===== config.mk =====
export PLATFORM = ihp-sg13g2
export DESIGN_NAME = io_uart_tx
export DESIGN_NICKNAME = d
export VERILOG_FILES = /design/src/rtl/io_uart_tx.sv
export SDC_FILE = /design/constraint.sdc
export NUM_CORES = 1
export LEC_CHECK = 0
export BUFFER_PORTS_ARGS = -buffer_cell sg13g2_buf_2
export CAP_MARGIN = 40
export CORE_ASPECT_RATIO = 1.75
export CORE_MARGIN = 22
export CORE_UTILIZATION = 40
export CTS_CLUSTER_SIZE = 6
export DETAILED_ROUTE_END_ITERATION = 8
export PLACE_DENSITY = 0.69
export RECOVER_POWER = 25
export SLEW_MARGIN = 20
export SYNTH_ARGS = -nofsm -noshare
export SYNTH_HDL_FRONTEND = slang
export SYNTH_SLANG_ARGS = --single-unit

===== constraint.sdc =====
create_clock -name clk -period 5.93 [get_ports clk]
set_input_delay 0 -clock clk [delete_from_list [all_inputs] [get_ports clk]]
set_output_delay 0 -clock clk [all_outputs]
set_load 0.005 [all_outputs]

===== src/rtl/io_uart_tx.sv =====
// io_uart_tx: memory-mapped 8N1 UART transmitter with a byte FIFO, programmable
// bit period (latched per frame) and a level TX-done interrupt.
module io_uart_tx #(
   parameter logic [31:0] BASE_ADDR   = 32'hFFFF_F000,
   parameter int          FIFO_DEPTH  = 8,
   parameter logic [15:0] DEFAULT_DIV = 16'd868
) (
   input  logic        clk,
   input  logic        rst_n,
   input  logic [31:0] io_addr,
   input  logic [31:0] io_wdata,
   input  logic        io_we,
   output logic [31:0] io_rdata,
   output logic        uart_tx,
   output logic        irq
);
   localparam int AW = $clog2(FIFO_DEPTH);

   typedef enum logic [1:0] {
      IDLE  = 2'd0,
      START = 2'd1,
      DATA  = 2'd2,
      STOP  = 2'd3
   } state_t;

   state_t          state, state_nxt;
   logic [7:0]      mem [FIFO_DEPTH];
   logic [AW-1:0]   wr_ptr, wr_ptr_nxt, rd_ptr, rd_ptr_nxt;
   logic [4:0]      count, count_nxt;
   logic            overflow, overflow_nxt;
   logic [15:0]     divisor, divisor_nxt, div_lat, div_lat_nxt;
   logic [15:0]     baud_cnt, baud_nxt;
   logic [2:0]      bit_cnt, bit_nxt;
   logic [7:0]      shreg, shreg_nxt;
   logic            tx_nxt, irq_nxt, irq_en, irq_en_nxt;
   logic            in_win, wr_tx, wr_st, wr_div, wr_ctrl;
   logic            full, empty, busy, push, pop, baud_done;
   logic [1:0]      off;
   logic            unused_bits;

   assign in_win      = (io_addr[31:4] == BASE_ADDR[31:4]);
   assign off         = io_addr[3:2];
   assign wr_tx       = io_we & in_win & (off == 2'd0);
   assign wr_st       = io_we & in_win & (off == 2'd1);
   assign wr_div      = io_we & in_win & (off == 2'd2);
   assign wr_ctrl     = io_we & in_win & (off == 2'd3);
   assign full        = (count == 5'(FIFO_DEPTH));
   assign empty       = (count == 5'd0);
   assign busy        = (state != IDLE);
   assign baud_done   = (baud_cnt == (div_lat - 16'd1));
   assign unused_bits = ^{io_wdata[31:16], io_addr[1:0]};

   // Frame sequencer: next state, bit timing, shift register and pop request.
   always_comb begin
      state_nxt   = state;
      baud_nxt    = baud_cnt + 16'd1;
      bit_nxt     = bit_cnt;
      shreg_nxt   = shreg;
      tx_nxt      = uart_tx;
      div_lat_nxt = div_lat;
      pop         = 1'b0;
      case (state)
         IDLE: begin
            baud_nxt = 16'd0;
            if (!empty) begin
               pop         = 1'b1;
               state_nxt   = START;
               shreg_nxt   = mem[rd_ptr];
               div_lat_nxt = divisor;
               tx_nxt      = 1'b0;
            end else begin
               tx_nxt = 1'b1;
            end
         end
         START: begin
            if (baud_done) begin
               state_nxt = DATA;
               baud_nxt  = 16'd0;
               bit_nxt   = 3'd0;
               tx_nxt    = shreg[0];
               shreg_nxt = {1'b0, shreg[7:1]};
            end else begin
               state_nxt = START;
            end
         end
         DATA: begin
            if (baud_done) begin
               baud_nxt = 16'd0;
               if (bit_cnt == 3'd7) begin
                  state_nxt = STOP;
                  tx_nxt    = 1'b1;
               end else begin
                  bit_nxt   = bit_cnt + 3'd1;
                  tx_nxt    = shreg[0];
                  shreg_nxt = {1'b0, shreg[7:1]};
               end
            end else begin
               state_nxt = DATA;
            end
         end
         STOP: begin
            if (baud_done) begin
               baud_nxt = 16'd0;
               if (!empty) begin
                  pop         = 1'b1;
                  state_nxt   = START;
                  shreg_nxt   = mem[rd_ptr];
                  div_lat_nxt = divisor;
                  tx_nxt      = 1'b0;
               end else begin
                  state_nxt = IDLE;
                  tx_nxt    = 1'b1;
               end
            end else begin
               state_nxt = STOP;
            end
         end
         default: begin
            state_nxt = IDLE;
            tx_nxt    = 1'b1;
         end
      endcase
   end

   // FIFO bookkeeping and register writes; a full push survives only alongside a pop.
   always_comb begin
      push       = wr_tx & (~full | pop);
      wr_ptr_nxt = push ? (wr_ptr + AW'(1)) : wr_ptr;
      rd_ptr_nxt = pop ? (rd_ptr + AW'(1)) : rd_ptr;
      case ({push, pop})
         2'b10:   count_nxt = count + 5'd1;
         2'b01:   count_nxt = count - 5'd1;
         default: count_nxt = count;
      endcase
      if (wr_tx & full & ~pop) begin
         overflow_nxt = 1'b1;
      end else if (wr_st & io_wdata[3]) begin
         overflow_nxt = 1'b0;
      end else begin
         overflow_nxt = overflow;
      end
      if (wr_div) begin
         divisor_nxt = (io_wdata[15:0] == 16'd0) ? 16'd1 : io_wdata[15:0];
      end else begin
         divisor_nxt = divisor;
      end
      irq_en_nxt = wr_ctrl ? io_wdata[0] : irq_en;
      irq_nxt    = irq_en_nxt & (count_nxt == 5'd0) & (state_nxt == IDLE);
   end

   // State and register update with synchronous active-low reset.
   always_ff @(posedge clk) begin
      if (!rst_n) begin
         state    <= IDLE;
         uart_tx  <= 1'b1;
         irq      <= 1'b0;
         wr_ptr   <= AW'(0);
         rd_ptr   <= AW'(0);
         count    <= 5'd0;
         overflow <= 1'b0;
         divisor  <= DEFAULT_DIV;
         div_lat  <= DEFAULT_DIV;
         irq_en   <= 1'b0;
         baud_cnt <= 16'd0;
         bit_cnt  <= 3'd0;
         shreg    <= 8'd0;
      end else begin
         state    <= state_nxt;
         uart_tx  <= tx_nxt;
         irq      <= irq_nxt;
         wr_ptr   <= wr_ptr_nxt;
         rd_ptr   <= rd_ptr_nxt;
         count    <= count_nxt;
         overflow <= overflow_nxt;
         divisor  <= divisor_nxt;
         div_lat  <= div_lat_nxt;
         irq_en   <= irq_en_nxt;
         baud_cnt <= baud_nxt;
         bit_cnt  <= bit_nxt;
         shreg    <= shreg_nxt;
      end
   end

   // FIFO storage; pointers are reset, contents need not be.
   always_ff @(posedge clk) begin
      if (push) begin
         mem[wr_ptr] <= io_wdata[7:0];
      end
   end

   // Combinational register read-back.
   always_comb begin
      io_rdata = 32'd0;
      if (in_win) begin
         case (off)
            2'd0:    io_rdata = 32'd0;
            2'd1:    io_rdata = {23'd0, count, overflow, busy, empty, full};
            2'd2:    io_rdata = {16'd0, divisor};
            2'd3:    io_rdata = {31'd0, irq_en};
            default: io_rdata = 32'd0;
         endcase
      end else begin
         io_rdata = 32'd0;
      end
   end
endmodule


## After elaboration in Yosys (flattened, before gate mapping)

Memory sizes are Yosys's and may differ from the RTL's. A register that Yosys moved wholly into a read port is not among the register bits.
Index checks and enable logic that the tools add are counted.

- Logic and storage cells: 108
- Output and inout bits: 34
- Input bits: 67
- Register bits after elaboration: 76
- RAM bits: 64
- Memories kept: 1

Memories:

| memory | depth | bits a word | rd ports | clocked after Yosys merged registers in | wr ports | line | source |
|---|---|---|---|---|---|---|---|
| mem | 8 | 8 | 1 | 1 | 1 | 27 | `logic [7:0] mem [FIFO_DEPTH];` |

- Eq/ne operators: 16
- Bitwise operators: 14
- $add $sub $neg: 7
- Reduce and logical (&&, ||, !) cells: 15
- Multiplexer cells: 42

Operators by type and width:

| operator | count |
|---|---|
| 32-bit case mux with 4 select lines | 1 |
| 16-bit two-way mux | 4 |
| 16-bit case mux with 2 select lines | 2 |
| 8-bit two-way mux | 5 |
| 32-bit two-way mux | 1 |
| 8-bit case mux with 4 select lines | 1 |
| 28-bit == test, second input constant | 1 |
| 16-bit by 1-bit adder with 16-bit output, second input constant | 1 |
| 16-bit == test | 1 |
| 16-bit logical NOT | 1 |
| 16-bit by 1-bit subtractor with 16-bit output, second input constant | 1 |
| 3-bit two-way mux | 5 |
| 1-bit two-way mux | 13 |
| 1-bit AND | 11 |
| 2-bit == test, second input constant | 5 |
| 5-bit logical NOT | 2 |
| 2-bit two-way mux | 5 |
| 5-bit case mux with 2 select lines | 1 |
| 3-bit by 1-bit adder with 3-bit output, second input constant | 3 |
| 2-bit != test, second input constant | 4 |
| 2-bit case mux with 4 select lines | 1 |
| 4-bit AND reduction | 2 |
| 2-bit nonzero test | 4 |
| 2-bit by 1-bit == test with 1-bit output, second input constant | 3 |
| 13 further kinds | 16 |

## Depth between registers and ports, before layout

Gate-level depths: netlist of the first run.

- Word-level depth: 11
- Gate-level depth with buffers: 14
- Gate-level depth less buffers: 8

## Least setup slack after synthesis of the first run

OpenSTA, ideal clock, no wires.

- Path kind: flip-flop to flip-flop
- Start point: register div_lat[0]
- End point: memory mem[4][1]
- Data arrival time: 1.795 ns
- Required time: 5.808 ns
- Buffers on the path: 5
- Library setup time: 0.122 ns
- Stages on the path, launching flop included: 14
- Clock period less this slack: 1.918 ns
- Setup slack: 4.012 ns
- Cell sequence: dfrbpq_1 buf_16 or4_1 buf_4 nor3_2 o21ai_1 a221oi_1 and3_2 a221oi_1 buf_4 buf_16 nor4_2 buf_8 mux2_1

- Longest elaborated chain between the ends: 8

RTL lines:

| element | line | source |
|---|---|---|
| from (decl) | 31 | `logic [15:0] divisor, divisor_nxt, div_lat, div_lat_nxt;` |
| from (signal assigned) | 176 | `div_lat <= div_lat_nxt;` |
| 16-bit by 1-bit subtractor with 16-bit output | 50 | `assign baud_done = (baud_cnt == (div_lat - 16'd1));` |
| 16-bit == test | 50 |  |
| 1-bit two-way mux | 102 | `if (baud_done) begin` |
| 1-bit case mux with 2 select lines | 62 | `case (state)` |
| 1-bit bitwise OR | 127 | `push = wr_tx & (~full \| pop);` |
| 1-bit AND | 127 |  |
| 1-bit two-way mux | 186 | `if (push) begin` |
| 1-bit two-way mux (not written as such) | 187 | `mem[wr_ptr] <= io_wdata[7:0];` |
| to (decl) | 27 |  |

No other way between the ends.

## Worst setup path after layout of the first run

- Start point: register div_lat[1]
- End point: memory mem[4][7]

The elaborated chain is that of the path after synthesis.

==> results_dict.tcl, run 1 <==
set metrics [dict create \
    status "complete, but fails checks" \
    violations "fanout limit" \
    fin_nets 1153 \
    startpoint_type "register" \
    num_vias 6573 \
    synth-simple-area-share_pct 18.3 \
    path_class "reg -> reg" \
    crit_fanout 8 \
    syn_to_final_growth_pct 19.8 \
    cts-resized-gates 0 \
    drive_gt1_share_pct 10.3 \
    clk_pin_slew_ns 0.02 \
    clock-root-buffer "buf_8" \
    synth_ff_type "dfrbpq_1" \
    hold_slack_ns 0.0355 \
    cp_slowest_stage_delay_ns 0.60 \
    period_share_pct 53.4 \
    setup_viol 0 \
    finalHoldViolCount 0 \
    viasPerCell 5.98 \
    final.setup_skew_ns 0.00824 \
    hp-start "io_addr[2]" \
    final-max-slew-violation-count 0 \
    dieHeight_um 299 \
    endpoint_kind "register" \
    netSwitchingFraction_pct 20.7 \
    muxShareOfSynthArea_pct 13.7 \
    synth-seq-area-share_pct 47.0 \
    dieArea_mm2 0.0569 \
    io_pins 101 \
    p_comb_share_pct 14.4 \
    post-cts-setup-buffers 0 \
    antenna_found_initial 0 \
    cts.hold.buffers_added 17 \
    synth_compound_area_share_pct 9.78 \
    drv_fanout 1 \
    p_int_mw 2.36 \
    p_clk_share_pct 38.9 \
    place.gp.congestion 0.500 \
    grt_pass1_vias 6345 \
    dp_hpwl_um 23000 \
    worst_ep_arrival_time_ns 3.41 \
    syn_avg_cell_area_um2 17.9 \
    grtUsageTotal_pct 6.99 \
    postRouteAntennaNets 0 \
    critPathLaunch "div_lat[1]$_SDFFE_PN0P_" \
    wl_per_cell_um 26.7 \
    synth.area.top_cells "dfrbpq_1, mux2_1, mux4_1" \
    drcViolationCount 0 \
    critPathSlowestCell "nor4_2" \
    fmax_mhz 316 \
    synth-xor-area-share_pct 3.21 \
    clock_latency_ns 0.37 \
    fin_setup_tns_ns 0 \
    syn_inst 835 \
    port_buffers 66 \
    h-tree-depth 5 \
    worstPathRequired_ns 6.17 \
    leakage_nw 1290 \
    ys_types 43 \
    hold_path.class "in -> reg" \
    worst_slew_pin_slew_ns 0.695 \
    grt_max_degree 17 \
    nFillCells 2109 \
    clockBufferDepth 3 \
    overflow 0 \
    first_pass_iters 5 \
    tritoncts "built" \
    setup_ws_ns 2.77 \
    synth_top_area_share_pct 47.0 \
    synth_warnings 1 \
    first_iter_violations 389 \
    yosysTopAreaCell "dfrbpq_1" \
    min_period_ns 3.16 \
    synth.cell_area_mm2 0.0149 \
    tap_cells 0 \
    netSwitchingPower_mw 0.618 \
    crit_chain "nor4_1 > nand3_1 > nor4_1 > a21oi_1 > a22oi_1 > a221oi_1 > buf_1 > nor4_2 > mux2_1" \
    rsz0062_at_grt "no" \
    std_cell_rows 67 \
    pwr-share-seq_pct 46.8 \
    dp_slack_ns 3.04 \
    vdd_ir_drop_max_v 0.00354 \
    cts_made_buffers 49 \
    crit_top_cell "nor4_1" \
    diodes 0 \
    fp.dieW_um 190 \
    synth_comb_area_leader "simple AND/OR/NAND/NOR gates" \
    wirelength_um 29400 \
    r2r-start "div_lat[1]$_SDFFE_PN0P_" \
    coreArea_mm2 0.0368 \
    drv_cap 0 \
    cts.sinks 143 \
    start_util_pct 40.5 \
    grt_pass1_wl_um 45000 \
    ys_seq_elements 143 \
    slew_headroom_pct 72.3 \
    powerDensity_mw_per_mm2 167 \
]
-- power by group through the flow --
stage	Clock [mW]	Combinational, mW	Sequential (mW)
floorplan	0	0.360	1.38
finish	1.16	0.428	1.39
CTS	1.17	0.426	1.39
global placement	0	0.415	1.40
detailed placement	0	0.417	1.40
global route	1.21	0.470	1.40
-- state kept, by name (all words and copies together) (netlist names), named ones only --
signal / flops
irq_en: 1
overflow: 1
rd_ptr: 3
wr_ptr: 3
div_lat: 16
divisor: 16
count: 5
state: 2
bit_cnt: 3
shreg: 8
irq: 1
uart_tx: 1
mem: 64
baud_cnt: 16
-- final timing paths --
check,slack [ns],cells past startpoint,end
setup / recovery,2.77,9,mem[4][7]$_DFFE_PP_
hold / removal,0.04,5,irq_en$_SDFF_PN0_
setup reg to reg,2.77,9,mem[4][7]$_DFFE_PP_
hold reg to reg,0.29,2,bit_cnt[1]$_SDFFE_PN0P_
-- cells by family after synthesis --
logic type,after synthesis
AOI/OAI and AO/OA,148
xor gates and xnor gates,33
buffers and inverters,126
DFF,143
muxes,95
other,2
and+or+nand+nor,288
-- Yosys cell counts (7+ instances only) --
library cell / instances
nand3_1: 56
buf_4: 12
mux4_1: 16
mux2_1: 79
buf_1: 76
nor2b_1: 9
or4_1: 9
o21ai_1: 63
a21oi_1: 48
a22oi_1: 19
a21o_1: 9
inv_1: 19
xor2_1: 14
dfrbpq_1: 143
and2_1: 21
nand2_1: 50
nor3_1: 20
nand4_1: 11
buf_8: 8
nand2b_1: 13
nor4_2: 8
buf_2: 7
nor4_1: 9
nor2_1: 53
xnor2_1: 19
-- metal layers --
layer,vias to the layer above,track usage (%),routed length (µm)
Metal4,0,0.166,1460
Metal3,236,8.14,9690
Metal1,3416,-,-
Metal5,-,0,0
Metal2,2921,21.3,18200
-- cell type report --
cell class | instances | area (µm²) | share of cell area (%)
timing repair buffer | 148 | 1320 | 7.37
multi-input combinational | 564 | 6680 | 37.4
sequential | 143 | 7010 | 39.2
tie | 159 | 1150 | 6.46
clock buffer | 49 | 1500 | 8.42
inverter | 21 | 122 | 0.681
clock inverter | 15 | 81.6 | 0.457
-- critical path, delay by kind of cell (launching register included) --
| family | cells | cell delay [ns] |
|---|---|---|
| AO/OA/AOI/OAI | 3 | 0.71 |
| buffers and inverters | 1 | 0.19 |
| flip-flops | 1 | 0.24 |
| multiplexers | 1 | 0.29 |
| AND/OR/NAND/NOR | 4 | 1.62 |
-- per-stage QoR --
stage,power (mW),utilization [%],area [µm²],cells
6_report,2.98,48.5,17900,1099
5_1_grt,3.08,48.5,17900,1099
4_1_cts,2.99,48.6,17900,1099
3_5_place_dp,1.82,43.6,16100,1018
3_3_place_gp,1.82,43.6,16100,1018
2_1_floorplan,1.74,-,16100,992
-- layout by cell type (no fill, tap or decap), types with 6 or more instances in the layout --
| master | Yosys | layout |
|---|---|---|
| dfrbpq_1 | 143 | 143 |
| tiehi | 1 | 143 |
| buf_1 | 76 | 83 |
| mux2_1 | 79 | 79 |
| o21ai_1 | 63 | 63 |
| nand3_1 | 56 | 56 |
| nor2_1 | 53 | 53 |
| nand2_1 | 50 | 51 |
| a21oi_1 | 48 | 48 |
| buf_2 | 7 | 48 |
| inv_1 | 19 | 34 |
| buf_8 | 8 | 33 |
| and2_1 | 21 | 21 |
| nor3_1 | 20 | 20 |
| a22oi_1 | 19 | 19 |
| xnor2_1 | 19 | 19 |
| dlygate4sd3_1 | 0 | 17 |
| mux4_1 | 16 | 16 |
| tielo | 1 | 16 |
| buf_16 | 2 | 16 |
| xor2_1 | 14 | 14 |
| nand2b_1 | 13 | 13 |
| nand4_1 | 11 | 11 |
| nor4_1 | 9 | 11 |
| nor2b_1 | 9 | 9 |
| or4_1 | 9 | 9 |
| a21o_1 | 9 | 9 |
| and3_1 | 6 | 6 |
| nor4_2 | 8 | 6 |
| a221oi_1 | 6 | 6 |
No activity file was read; power rests on OpenSTA's default activity.
==> inputs of run 2 (changes only) <==
- clock period: 5.93 -> 3 ns (I/O delays scaled with it)
==> run 2 against run 1 <==
Effect of this change: clock-buffer cell count stayed put; critical path depth is the same; highest routed layer unchanged; global-route usage shrank 0.060 points; hold slack worse by 0.0098 ns; wire length down 1.6%; cell area increased by 0.18%; core utilization rose by 0.089 points; the run still ends with fanout limit unresolved; clock skew is 0.0022 ns lower.
==> results_dict.tcl, run 2 (synthesized netlist as in run 1, its figures left out) <==
set metrics [dict create \
    start_util_pct 40.5 \
    critPathSlowestCell "a221oi_1" \
    leakage_nw 1280 \
    rrSetupSlack_ns 0.30 \
    worst_ep_arrival_time_ns 2.94 \
    crit_chain "or4_1 > nor3_2 > a21oi_1 > o21ai_1 > a22oi_1 > a221oi_1 > buf_1 > or4_1 > mux2_1" \
    first_iter_violations 395 \
    violations "fanout limit" \
    tritoncts "built" \
    coreArea_mm2 0.0368 \
    diodes 0 \
    setup_viol 0 \
    startpoint_type "register" \
    fin_setup_tns_ns 0 \
    rsz0062_at_grt "no" \
    final-max-slew-violation-count 0 \
    nFillCells 2130 \
    post-cts-setup-buffers 0 \
    cts-resized-gates 0 \
    crit_buf_inv 1 \
    finalHoldViolCount 0 \
    top_register "mem" \
    cts.sinks 143 \
    drv_fanout 1 \
    tap_cells 0 \
    vdd_ir_drop_max_v 0.00614 \
    std_cell_rows 67 \
    dieHeight_um 299 \
    drv_cap 0 \
    grtUsageTotal_pct 6.93 \
    worst_slew_pin_slew_ns 0.559 \
    dieArea_mm2 0.0569 \
    holdPathEnd "overflow$_SDFFE_PN0P_" \
    r2r-end "mem[3][4]$_DFFE_PP_" \
    port_buffers 66 \
    h-tree-depth 5 \
    crit_fanout 8 \
    clk_pin_slew_ns 0.02 \
    powerDensity_mw_per_mm2 328 \
    clock-root-buffer "buf_8" \
    cts.hold.buffers_added 17 \
    whs_path_depth 5 \
    io_pins 101 \
    post-place-cells 1021 \
    critPathTopFamily "compound AO/OA/AOI/OAI gates" \
    reg2reg_depth 9 \
    fp.dieW_um 190 \
    dp_hpwl_um 22600 \
    drcViolationCount 0 \
    syn_to_final_growth_pct 20.0 \
    crit_top_cell "or4_1" \
    path_class "reg -> reg" \
    first_pass_iters 4 \
    fin_nets 1156 \
    cp_slowest_stage_delay_ns 0.52 \
    num_vias 6497 \
    clockBufferDepth 3 \
    postRouteAntennaNets 0 \
    hp-start "io_addr[3]" \
    slew_headroom_pct 77.7 \
    final.setup_skew_ns 0.00601 \
    grt_max_degree 17 \
    endpoint_kind "register" \
    antenna_found_initial 0 \
    status "complete, but fails checks" \
    wirelength_um 28900 \
    period_share_pct 89.9 \
    wl_per_cell_um 26.2 \
    grt_pass1_vias 6458 \
    worstPathRequired_ns 3.25 \
    fmax_mhz 371 \
    largest_reg_flops 64 \
    r2r-start "div_lat[1]$_SDFFE_PN0P_" \
    hold_path.class "in -> reg" \
    viasPerCell 5.90 \
    clock_latency_ns 0.37 \
    place.gp.congestion 0.503 \
    cts_made_buffers 49 \
    final_cells 1102 \
    final_cell_mix "dfrbpq_1, tiehi, buf_1, mux2_1, o21ai_1" \
    grt_pass1_wl_um 44600 \
    overflow 0 \
    min_period_ns 2.70 \
    drive_gt1_share_pct 10.3 \
]
run 2: layout make-up:
class,count,area [µm²],share of cell area [%]
Clock buffer,49,1500,8.41
Clock inverter,15,81.6,0.456
Inverter,21,122,0.679
Multi-Input combinational cell,564,6690,37.4
Sequential cell,143,7010,39.2
Tie cell,159,1150,6.45
Timing Repair Buffer,151,1340,7.48
run 2: worst reg2reg max path: cells and delay by family, from the launching register on:
| family | cells | stage delay (ns) |
|---|---|---|
| compound gates | 4 | 0.99 |
| buf+inv | 1 | 0.21 |
| mux | 1 | 0.23 |
| simple gates | 3 | 0.90 |
| flops | 1 | 0.24 |
run 2: report_power, final:
group	internal [mW]	switching, mW	total, mW
registers	2.69	0.0673	2.76
logic	0.369	0.463	0.832
clock network	1.59	0.688	2.28
total	4.66	1.22	5.88
run 2: worst max-delay path by stage:
stage / start / to / depth (start not counted)
after floorplan: div_lat[0]$_SDFFE_PN0P_ / mem[4][1]$_DFFE_PP_ / 13
after global placement: div_lat[1]$_SDFFE_PN0P_ / mem[3][1]$_DFFE_PP_ / 9
after detailed placement: div_lat[1]$_SDFFE_PN0P_ / mem[3][0]$_DFFE_PP_ / 9
after CTS: div_lat[1]$_SDFFE_PN0P_ / mem[3][4]$_DFFE_PP_ / 9
after global routing: div_lat[1]$_SDFFE_PN0P_ / mem[3][4]$_DFFE_PP_ / 9
final: div_lat[1]$_SDFFE_PN0P_ / mem[3][4]$_DFFE_PP_ / 9
run 2: routing by layer:
metal   GRT usage, %  wire (µm)  share of wire (%)  up-vias
Metal2          21.0      18200                 63     2925
Metal4        0.0868       1020                3.5        0
Metal3          8.19       9710                 34      164
Metal1             -          -                  -     3408
Metal5             0          0                  0        -
run 2: through the flow:
step / power [mW] / hold slack [ns] / instance area, µm² / worst slack (ns) / utilization, %
after floorplan: 3.44 / 0.0860 / 16100 / 1.08 / -
after global placement: 3.58 / 0.182 / 16100 / 0.349 / 43.6
after detailed placement: 3.59 / 0.186 / 16100 / 0.304 / 43.6
after CTS: 5.89 / 0.00374 / 17900 / 0.251 / 48.7
after global routing: 6.07 / 0.0164 / 17900 / 0.121 / 48.6
final: 5.88 / 0.0257 / 17900 / 0.302 / 48.6
==> inputs of run 3 (changes only) <==
- PLACE_DENSITY: 0.69 -> 0.59
==> run 3 against run 2 <==
Effect of this change: the flow still finishes with violations (fanout limit); via count is 2.1% lower; hold slack better by 0.014 ns; largest power group unchanged; critical endpoint is now mem[2][5]$_DFFE_PP_; total power is 0.49% higher.
==> results_dict.tcl, run 3 (synthesized netlist as in run 1, its figures left out) <==
set metrics [dict create \
    worst_slew_pin_slew_ns 0.560 \
    dieArea_mm2 0.0569 \
    final.setup_skew_ns 0.00728 \
    cts_made_buffers 49 \
    diodes 0 \
    num_vias 6362 \
    first_iter_violations 329 \
    worstPathRequired_ns 3.24 \
    reg2reg_depth 9 \
    final-max-slew-violation-count 0 \
    drcViolationCount 0 \
    start_util_pct 40.5 \
    wirelength_um 29400 \
    wl_per_cell_um 26.6 \
    grt_pass1_vias 6382 \
    leakage_nw 1270 \
    post-cts-setup-buffers 0 \
    drv_fanout 1 \
    status "complete, but fails checks" \
    fp.dieW_um 190 \
    fin_setup_tns_ns 0 \
    grtUsageTotal_pct 6.94 \
    drive_gt1_share_pct 10.7 \
    setup_viol 0 \
    hold_slack_ns 0.0398 \
    std_cell_rows 67 \
    powerDensity_mw_per_mm2 330 \
    clk_pin_slew_ns 0.03 \
    vdd_ir_drop_max_v 0.00923 \
    worst_ep_arrival_time_ns 2.89 \
    clockBufferDepth 3 \
    rsz0062_at_grt "no" \
    nFillCells 2183 \
    final_cell_mix "dfrbpq_1, tiehi, buf_1, mux2_1, o21ai_1" \
    antenna_found_initial 0 \
    h-tree-depth 5 \
    cts.sinks 143 \
    io_pins 101 \
    grt_pass1_wl_um 44900 \
    endpoint_kind "register" \
    place.gp.congestion 0.497 \
    finalHoldViolCount 0 \
    first_pass_iters 4 \
    top_register "mem" \
    clock_latency_ns 0.37 \
    grt_max_degree 17 \
    period_share_pct 88.1 \
    clock-root-buffer "buf_8" \
    postRouteAntennaNets 0 \
    crit_fanout 8 \
    hold_path.class "in -> reg" \
    coreArea_mm2 0.0368 \
    tap_cells 0 \
    port_buffers 66 \
    tritoncts "built" \
    violations "fanout limit" \
    drv_cap 0 \
    whs_path_depth 5 \
    dp_slack_ns 0.329 \
    slew_headroom_pct 77.7 \
    viasPerCell 5.76 \
    placed_cell_area_mm2 0.0161 \
    dp_hpwl_um 22800 \
    final_area_mm2 0.0179 \
    path_class "reg -> reg" \
    overflow 0 \
    fin_nets 1158 \
    startpoint_type "register" \
    largest_reg_flops 64 \
    utilization_pct 48.6 \
    setup_ws_ns 0.356 \
    dieHeight_um 299 \
    min_period_ns 2.64 \
    fmax_mhz 378 \
    syn_to_final_growth_pct 20.1 \
]
## run 3: cell types whose count changed in the layout (fill, tap and decap cells not counted)
cell,delta
buf_2,+4
buf_1,-2
## run 3: where the power goes
| group | internal [mW] | switching (mW) |
|---|---|---|
| Sequential | 2.69 | 0.0624 |
| Clock | 1.59 | 0.710 |
| Combinational | 0.374 | 0.470 |
## run 3: final cells by class
class	instances	area [µm²]	share of cell area, %
clock buffers	49	1500	8.40
clock inverters	15	81.6	0.456
inverters	21	122	0.679
multi-input cells	564	6690	37.3
flip-flops and latches	143	7010	39.1
tie cells	159	1150	6.44
repair buffers	153	1360	7.60
## run 3: worst max-delay path: stages, from the launching register on
cell and delay (ns):
dfrbpq_1 0.24, or4_1 0.35, nor3_2 0.24, a21oi_1 0.11
o21ai_1 0.12, a22oi_1 0.21, a221oi_1 0.52, buf_1 0.20
or4_1 0.30, mux2_1 0.23
## run 3: worst paths after layout
path | from | endpoint | slack (ns)
setup reg to reg | div_lat[1]$_SDFFE_PN0P_ | mem[2][5]$_DFFE_PP_ | 0.36
hold reg to reg | bit_cnt[1]$_SDFFE_PN0P_ | bit_cnt[1]$_SDFFE_PN0P_ | 0.29
hold / removal | io_addr[2] | irq_en$_SDFF_PN0_ | 0.04
setup / recovery | div_lat[1]$_SDFFE_PN0P_ | mem[2][5]$_DFFE_PP_ | 0.36
## run 3: per-layer routing
metal   wire length, µm  GRT usage, %  vias to the layer above
Metal1                -             -                     3420
Metal2            18600          20.6                     2824
Metal3             9900          8.36                      118
Metal4              845         0.268                        0
Metal5                0             0                        -
## run 3: timing repair
action                    4_1_cts  5_1_grt
resized for setup               0        0
hold endpoints to repair       39        0
hold buffers                   17        0
## run 3: metrics by stage
stage                     total power [mW]  instances
final                                 5.91       1104
after floorplan                       3.44        992
after CTS                             5.93       1104
after global placement                3.60       1023
after detailed placement              3.60       1023
after global routing                  6.12       1104
